$ cat config.mk
export PLATFORM = ihp-sg13g2
export DESIGN_NAME = exe_alu_pipe
export DESIGN_NICKNAME = d
export VERILOG_FILES = /design/src/rtl/exe_pkg.sv /design/src/rtl/exe_alu_core.sv /design/src/rtl/exe_alu_pipe.sv
export SDC_FILE = /design/constraint.sdc
export NUM_CORES = 1
export LEC_CHECK = 0
export ABC_CLOCK_PERIOD_IN_PS = 2500
export BUFFER_PORTS_ARGS = -buffer_cell sg13g2_buf_2
export CORE_MARGIN = 22
export CORE_UTILIZATION = 50
export CTS_CLUSTER_DIAMETER = 150
export DETAILED_ROUTE_END_ITERATION = 8
export MAX_ROUTING_LAYER = Metal4
export PLACE_DENSITY = 0.82
export SLEW_MARGIN = 20
export SYNTH_ARGS = -nofsm -noshare
export SYNTH_HDL_FRONTEND = slang
export SYNTH_SLANG_ARGS = --single-unit
$ cat constraint.sdc
create_clock -name clk -period 2.5 [get_ports clk]
set_clock_uncertainty 0.1 [all_clocks]
set_input_delay 0.625 -clock clk [delete_from_list [all_inputs] [get_ports clk]]
set_output_delay 0.625 -clock clk [all_outputs]
set_load 0.01 [all_outputs]
$ cat src/rtl/exe_pkg.sv
// Shared types and defaults for the execute-stage ALU pipe.
// Holds the op encoding, the two-state sequencer encoding and default sizes.
// No logic; imported by exe_alu_core and exe_alu_pipe.
package exe_pkg;

   localparam int DEF_WIDTH   = 32;
   localparam int DEF_LATENCY = 2;

   typedef enum logic [2:0] {
      OP_ADD  = 3'b000,
      OP_SUB  = 3'b001,
      OP_AND  = 3'b010,
      OP_OR   = 3'b011,
      OP_XOR  = 3'b100,
      OP_SLT  = 3'b101,
      OP_SLTU = 3'b110,
      OP_ILL  = 3'b111
   } op_e;

   typedef enum logic {
      ST_IDLE = 1'b0,
      ST_BUSY = 1'b1
   } state_e;

endpackage

$ cat src/rtl/exe_alu_core.sv
// Combinational ALU: op, a, b -> result, signed-overflow flag, illegal-op flag.
// Ports: op[2:0], a/b[WIDTH-1:0] in; result[WIDTH-1:0], ovf, err out.
// Zero latency, no flow control; the pipe wrapper decides when to sample it.
module exe_alu_core
   import exe_pkg::*;
#(
   parameter int WIDTH = DEF_WIDTH
) (
   input  logic [2:0]       op,
   input  logic [WIDTH-1:0] a,
   input  logic [WIDTH-1:0] b,
   output logic [WIDTH-1:0] result,
   output logic             ovf,
   output logic             err
);

   logic [WIDTH-1:0] sum;
   logic [WIDTH-1:0] diff;
   logic             lt_s;
   logic             lt_u;

   assign sum  = a + b;
   assign diff = a - b;
   assign lt_s = $signed(a) < $signed(b);
   assign lt_u = a < b;

   always_comb begin
      result = '0;
      ovf    = 1'b0;
      err    = 1'b0;
      case (op_e'(op))
         OP_ADD: begin
            result = sum;
            // Same-sign operands whose sum flips sign.
            ovf    = (a[WIDTH-1] == b[WIDTH-1]) && (sum[WIDTH-1] != a[WIDTH-1]);
         end
         OP_SUB: begin
            result = diff;
            // Opposite-sign operands whose difference takes b's sign.
            ovf    = (a[WIDTH-1] != b[WIDTH-1]) && (diff[WIDTH-1] != a[WIDTH-1]);
         end
         OP_AND:  result = a & b;
         OP_OR:   result = a | b;
         OP_XOR:  result = a ^ b;
         OP_SLT:  result = {{(WIDTH-1){1'b0}}, lt_s};
         OP_SLTU: result = {{(WIDTH-1){1'b0}}, lt_u};
         OP_ILL:  err    = 1'b1;
         default: err    = 1'b1;
      endcase
   end

endmodule

$ cat src/rtl/exe_alu_pipe.sv
// Multi-cycle ALU wrapper: captures op/a/b on start, presents result after LATENCY cycles.
// Ports: clk, rst_n (sync, active-low), start, op, a, b in; busy, valid, result, ovf, err out.
// start is ignored while busy; a start in the valid cycle is accepted (one op per LATENCY).
module exe_alu_pipe
   import exe_pkg::*;
#(
   parameter int WIDTH   = DEF_WIDTH,
   parameter int LATENCY = DEF_LATENCY
) (
   input  logic             clk,
   input  logic             rst_n,
   input  logic             start,
   input  logic [2:0]       op,
   input  logic [WIDTH-1:0] a,
   input  logic [WIDTH-1:0] b,
   output logic             busy,
   output logic             valid,
   output logic [WIDTH-1:0] result,
   output logic             ovf,
   output logic             err
);

   localparam int            CW       = $clog2(LATENCY + 1);
   localparam logic [CW-1:0] CNT_LOAD = CW'(LATENCY - 1);
   // With a single-cycle latency the result is registered at the accept edge,
   // so the ALU has to look at the live inputs rather than the capture regs.
   localparam bit            DIRECT   = (LATENCY == 1);

   state_e           state;
   logic [CW-1:0]    cnt;
   logic [2:0]       op_q;
   logic [WIDTH-1:0] a_q;
   logic [WIDTH-1:0] b_q;

   logic             accept;
   logic [2:0]       alu_op;
   logic [WIDTH-1:0] alu_a;
   logic [WIDTH-1:0] alu_b;
   logic [WIDTH-1:0] alu_result;
   logic             alu_ovf;
   logic             alu_err;

   assign busy   = (state == ST_BUSY);
   assign accept = start && !busy;

   assign alu_op = DIRECT ? op : op_q;
   assign alu_a  = DIRECT ? a  : a_q;
   assign alu_b  = DIRECT ? b  : b_q;

   exe_alu_core #(
      .WIDTH (WIDTH)
   ) u_core (
      .op     (alu_op),
      .a      (alu_a),
      .b      (alu_b),
      .result (alu_result),
      .ovf    (alu_ovf),
      .err    (alu_err)
   );

   always_ff @(posedge clk) begin
      if (!rst_n) begin
         state  <= ST_IDLE;
         cnt    <= '0;
         op_q   <= '0;
         a_q    <= '0;
         b_q    <= '0;
         valid  <= 1'b0;
         result <= '0;
         ovf    <= 1'b0;
         err    <= 1'b0;
      end else begin
         valid <= 1'b0;
         case (state)
            ST_IDLE: begin
               if (accept) begin
                  op_q <= op;
                  a_q  <= a;
                  b_q  <= b;
                  cnt  <= CNT_LOAD;
                  if (LATENCY > 1) begin
                     state <= ST_BUSY;
                  end else begin
                     valid  <= 1'b1;
                     result <= alu_result;
                     ovf    <= alu_ovf;
                     err    <= alu_err;
                  end
               end
            end
            ST_BUSY: begin
               cnt <= cnt - CW'(1);
               // This edge takes the counter to 0: leave BUSY and publish,
               // so the valid cycle is already IDLE and can accept again.
               if (cnt == CW'(1)) begin
                  state  <= ST_IDLE;
                  valid  <= 1'b1;
                  result <= alu_result;
                  ovf    <= alu_ovf;
                  err    <= alu_err;
               end
            end
            default: state <= ST_IDLE;
         endcase
      end
   end

endmodule

# After elaboration in Yosys (flattened, before gate mapping)
# Index checks and enable logic that the tools add are counted.
word_totals:
  in_bits: 70
  reg_bits: 105
  wordCells: 48
classes:
  n_reduce_logical: 8
  n_bitwise: 4
  n_eq_ne: 13
  n_lt_le_gt_ge: 2
  add_sub_neg: 3
  mux: 9
ops:
  columns: ["cell", "count"]
  rows:
  - ["$pmux 32 s7", 1]
  - ["$lt 32x32->1", 2]
  - ["$add 32x32->32", 1]
  - ["$and 32x32->32", 1]
  - ["$or 32x32->32", 1]
  - ["$sub 32x32->32", 1]
  - ["$xor 32x32->32", 1]
  - ["$eq 3x3->1 const B", 4]
  - ["$eq 3x2->1 const B", 2]
  - ["$reduce_and 2->1", 3]
  - ["$mux 1", 4]
  - ["$pmux 1 s2", 2]
  - ["$pmux 2 s2", 1]
  - ["$eq 3x1->1 const B", 1]
  - ["$logic_and 1x1->1", 3]
  - ["$logic_not 3->1", 1]
  - ["$ne 1x1->1", 3]
  - ["$eq 2x1->1 const B", 1]
  - ["$mux 2", 1]
  - ["$ne 2x2->1 const B", 1]
  - ["$sub 2x1->2 const B", 1]
  - ["$eq 1x1->1", 1]
  - ["$logic_not 1->1", 1]
  - ["$not 1->1", 1]

# Logic depth before layout (Yosys ltp)
logic_depth:
  depth_word: 4
  mapped_depth: 15
  ltp_nobuf: 12

# By module
# A second synthesis with hierarchy kept.
unflattened:
  cells_unflattened: 1385
  area_unflattened_um2: 17941.2
modules_own_cells:
  columns: ["module", "cells_per_inst", "n_inst", "area_each_um2", "seq_area_each_um2"]
  rows:
  - ["exe_alu_pipe", 461, 1, 9006.7, 5143.8]
  - ["exe_alu_core", 924, 1, 8934.5, 0.0]

# Least setup slack after synthesis
# OpenSTA, ideal clock, no wires.
synth_path:
  path_type: "register to register"
  startpoint: "register a_q[0]"
  endpoint: "register ovf"
  t_arrival_ns: 1.980
  stages_incl_launch_ff: 16
  setup_time_ns: 0.127
  path_slack_ns: 0.293
  required_ns: 2.273
  cell_sequence: "dfrbpq_1 -> buf_8 -> a22oi_1 -> nor4_1 -> o21ai_1 -> and4_1 -> buf_8 -> o21ai_1 -> a221oi_1 -> nor4_2 -> a21o_1 -> buf_4 -> nand4_1 -> nand4_1 -> mux2_1 -> o21ai_1"
synth_via:
  elab_chain_len: 4
  word_cells_on_any_way: 7
  cone_classes: "2 x add/sub; 2 x eq/ne; 1 x mux; 2 x reduce/logical"
synth_lines:
  columns: ["item", "line_no", "text"]
  rows:
  - ["from (decl)", "exe_alu_pipe.sv:32", "logic [WIDTH-1:0] a_q;"]
  - ["from (signal assigned)", "exe_alu_pipe.sv:66", "a_q <= '0;"]
  - ["from (signal assigned)", "exe_alu_pipe.sv:78", "a_q <= a;"]
  - ["$sub 32x32->32 or $add 32x32->32 (tied branches)", "exe_alu_core.sv:23, exe_alu_core.sv:22", null]
  - ["$ne 1x1->1, on equally long branches", "exe_alu_core.sv:40, exe_alu_core.sv:35", null]
  - ["$logic_and 1x1->1, on equally long branches", "exe_alu_core.sv:40, exe_alu_core.sv:35", null]
  - ["$pmux 1 s2 *", "exe_alu_core.sv:31", "case (op_e'(op))"]
  - ["to (signal assigned)", "exe_alu_pipe.sv:86", "ovf <= alu_ovf;"]
  - ["to (signal assigned)", "exe_alu_pipe.sv:99", "ovf <= alu_ovf;"]
  - ["to (decl)", "exe_alu_pipe.sv:19", "output logic ovf,"]
# Every way passes the cells marked *; elsewhere a longest branch is shown, timed or not.
# A chain may end at the register's enable or synchronous reset.

# Worst setup path after layout
layout_path:
  startpoint: "register a_q[2]"
  endpoint: "register result[17]"
layout_via:
  elab_chain_len: 2
  word_cells_on_any_way: 3
  cone_classes: "2 x add/sub; 1 x mux"
layout_lines:
  columns: ["item", "line_no", "text"]
  rows:
  - ["$sub 32x32->32 or $add 32x32->32 (tied branches)", "exe_alu_core.sv:23, exe_alu_core.sv:22", null]
  - ["$pmux 32 s7 *", "exe_alu_core.sv:31", null]
  - ["to (signal assigned)", "exe_alu_pipe.sv:85", "result <= alu_result;"]
  - ["to (signal assigned)", "exe_alu_pipe.sv:98", "result <= alu_result;"]
  - ["to (decl)", "exe_alu_pipe.sv:18", "output logic [WIDTH-1:0] result,"]
# Marked as above.

==> qor.yml <==
clock_network:
  ctsLongestPathBuffers: 2
  cts_tree: "done"
  root_buffer: "buf_8"
  clkLatencyLatePin_ns: 0.31
  clock-sinks: 105
  clkTransAtPathRegs_ns: 0.03
  cts-htree-levels: 4
  cts_made_buffers: 17
global_routing:
  use_metal3: 0.155
  top_usage_layer: "Metal2"
  grt_max_degree: 17
  grt_pass1_wl_mm: 57.8
  grt_pass1_vias: 8782
  grt_antenna_before_repair: 0
  groute.layer.metal2.usage: 0.240
  gr-total-overflow: 0
  grtUsageTotal: 0.135
  grt_use_metal4: 0.00515
pwr:
  pwr-share-seq: 0.500
  intPower_uw: 3790
  pwr-share-clk: 0.297
  p_sw_uw: 1170
  p_sw_frac: 0.235
  combPwrFrac: 0.203
  peakVddDrop_v: 0.00518
  power_leakage_uw: 0.933
  power_density_mw_per_mm2: 269
sta:
  slew_violations: 0
  maxSlewHeadroom: 0.805
  drv_fanout: 1
  timing.hold.ws_ns: 0.227
  layout_min_cycle_time_ns: 2.45
  fin_crit_sh: 0.982
  worst_pin_slew_ns: 0.490
  post-route-worst-setup-slack_ns: 0.0455
  max_freq_mhz: 407
  setup_violations: 0
  tns_ns: 0
  rsz0062_at_grt: "true"
  hold_viol: 0
finish:
  syn2layout_area_growth_pct: 13.6
  antenna_cells: 0
  fin_nets: 1540
  drive_above_1_share: 0.114
  final_common_cell: "o21ai_1"
  layoutNonFillerInstCount: 1475
  post-route-util: 0.577
  final_cell_mix: "190 x o21ai_1, 137 x nand2_1, 118 x buf_1"
setup_path:
  cp.arrival_ns: 2.54
  cp-end-kind: "register"
  startpoint_type: "register"
  path_max_fanout: 7
  cp_cell_sequence: "nand2b_1 > a221oi_1 > a221oi_1 > or4_1 > buf_1 > a21oi_1 > a21oi_2 > o21ai_1 > nand3_1 > a21oi_1 > xnor2_1 > a221oi_1 > nor2_1"
  setup.worst_path.start: "a_q[2]"
  cp_num_buf_inv: 1
  rr_worst_depth: 13
  cp.depth: 13
  rr_endpoint: "result[17]"
  crit_path_top_delay_cell: "or4_1"
  required_ns: 2.58
  reg2reg_from: "a_q[2]"
  rrSetupSlack_ns: 0.05
  crit_top_cell: "a221oi_1"
  critPathKind: "reg2reg"
  critPathTopFamily: "compound AO/OA/AOI/OAI gates"
  cp_slowest_stage_delay_ns: 0.32
synth:
  synth_cell_type_count: 39
  synth_compound_area_frac: 0.227
  synth_xor_area_frac: 0.0545
  synth_seq_area_share: 0.317
  synthTopCellsByArea: "dfrbpq_1 32%, o21ai_1 11%, nand2_1 6.1%"
  syn_inst: 1234
  synth_comb_area_leader: "simple AND/OR/NAND/NOR gates"
  synth_top_cell_by_area: "dfrbpq_1"
  synth_mux_area_frac: 0.0403
  yosysWarnings: 1
  synth_ff_type: "dfrbpq_1"
  synth_top_area_frac: 0.317
  synth_seq_cells: 105
  avgSynthCellArea_um2: 13.2
  yosys.area_share.simple: 0.260
  synth_area_mm2: 0.0162
detailed_routing:
  first_pass_iters: 4
  post-route-drc-count: 0
  wirelength_mm: 37.6
  metal2_length_mm: 18.3
  ant_nets: 0
  drt_iter0_drc: 617
  via_per_inst: 6.18
  avgRoutedWirePerCell_um: 25.5
  route.metal3.wl_mm: 16.4
  metal4_length_mm: 2.81
  num_vias: 9110
floorplan:
  pin_count: 106
  die-area_mm2: 0.0503
  nWellTaps: 0
  die_w_um: 224
  core_mm2: 0.0320
  initial_core_util: 0.508
  rows: 47
  die_y_um: 224
flow_run:
  max-cap-violations: 0
hold_path:
  hold_end: "err"
  hold_path.class: "reg2reg"
  holdCritStartpoint: "err"
  holdPathStages: 2
status:
  violations: "fanout limit"
  outcome: "finished, violations left"
place:
  dpl_worst_slack_ns: 0.0609
  portBuffers: 105
  gp_congestion: 0.653
  hpwl_mm: 29.7
  dp_cells: 1429
[cell usage after synthesis, drive strengths merged, types with 3 or more instances]
master	count
or2	14
nor2	88
or3	6
nand3	31
inv	53
and3	9
a22oi	23
and2	84
xor2	28
and4	7
buf	122
nor2b	26
o21ai	190
a221oi	40
nor4	9
a21oi	93
mux2	36
xnor2	33
a21o	22
nand2	137
or4	3
nand2b	39
nand3b	3
nor3	26
nand4	6
dfrbpq	105
[cell type report]
class	count	area (um^2)
repair buffers	235	1940
inverters	53	292
tie cells	105	762
clock inverters	7	38.1
fillers	1818	13500
clock buffers	17	749
flip-flops and latches	105	5150
multi-input cells	953	9520
[through the flow]
stage	instance area, um^2	total power, uW
2_1_floorplan	17000	3230
3_3_place_gp	17400	3420
3_5_place_dp	17400	3440
4_1_cts	18200	4930
5_1_grt	18500	5160
6_report	18500	4960
[tightest hold or removal path, stage by stage, from the launching register on]
cell and delay (ns):
dfrbpq_1 0.19, a21oi_1 0.08, nor2b_1 0.03
[power by group through the flow]
| stage | Sequential [uW] | Clock [uW] | Combinational (uW) |
|---|---|---|---|
| after floorplan | 2450 | 0 | 781 |
| after global placement | 2490 | 0 | 923 |
| after detailed placement | 2500 | 0 | 947 |
| after CTS | 2480 | 1500 | 955 |
| after global routing | 2490 | 1570 | 1100 |
| final | 2480 | 1470 | 1010 |
[how the worst max path moves through the flow]
stage | endpoint | slack (ns)
2_1_floorplan | ovf | 0.29
3_3_place_gp | result[31] | 0.15
3_5_place_dp | result[27] | 0.06
4_1_cts | ovf | 0.03
5_1_grt | result[30] | -0.04
6_report | result[17] | 0.05
[registers in the layout (all words and copies together) (netlist names)]
| register | count |
|---|---|
| ovf | 1 |
| valid | 1 |
| result | 32 |
| err | 1 |
| alu_op | 3 |
| a_q | 32 |
| busy | 1 |
| cnt | 2 |
| alu_b | 32 |
[per-layer routing]
metal   up-vias  part of all wire
Metal2     4004              0.49
Metal1     4663                 -
Metal5        -                 0
Metal4        0             0.075
Metal3      443              0.44
[repair_timing]
item	in CTS	in global routing
endpoints found under the setup margin	0	12
resized for setup	0	14
setup buffers	0	22
hold buffers	0	0
[cell families (layout without fill, tap and decap cells)]
family / after synthesis / after routing
simple gates: 488 / 488
compound gates: 368 / 368
buf+inv: 175 / 312
flops: 105 / 105
xor+xnor: 61 / 61
mux: 36 / 36
other cells: 1 / 105
Note: power is estimated with default switching activity, not from simulation.
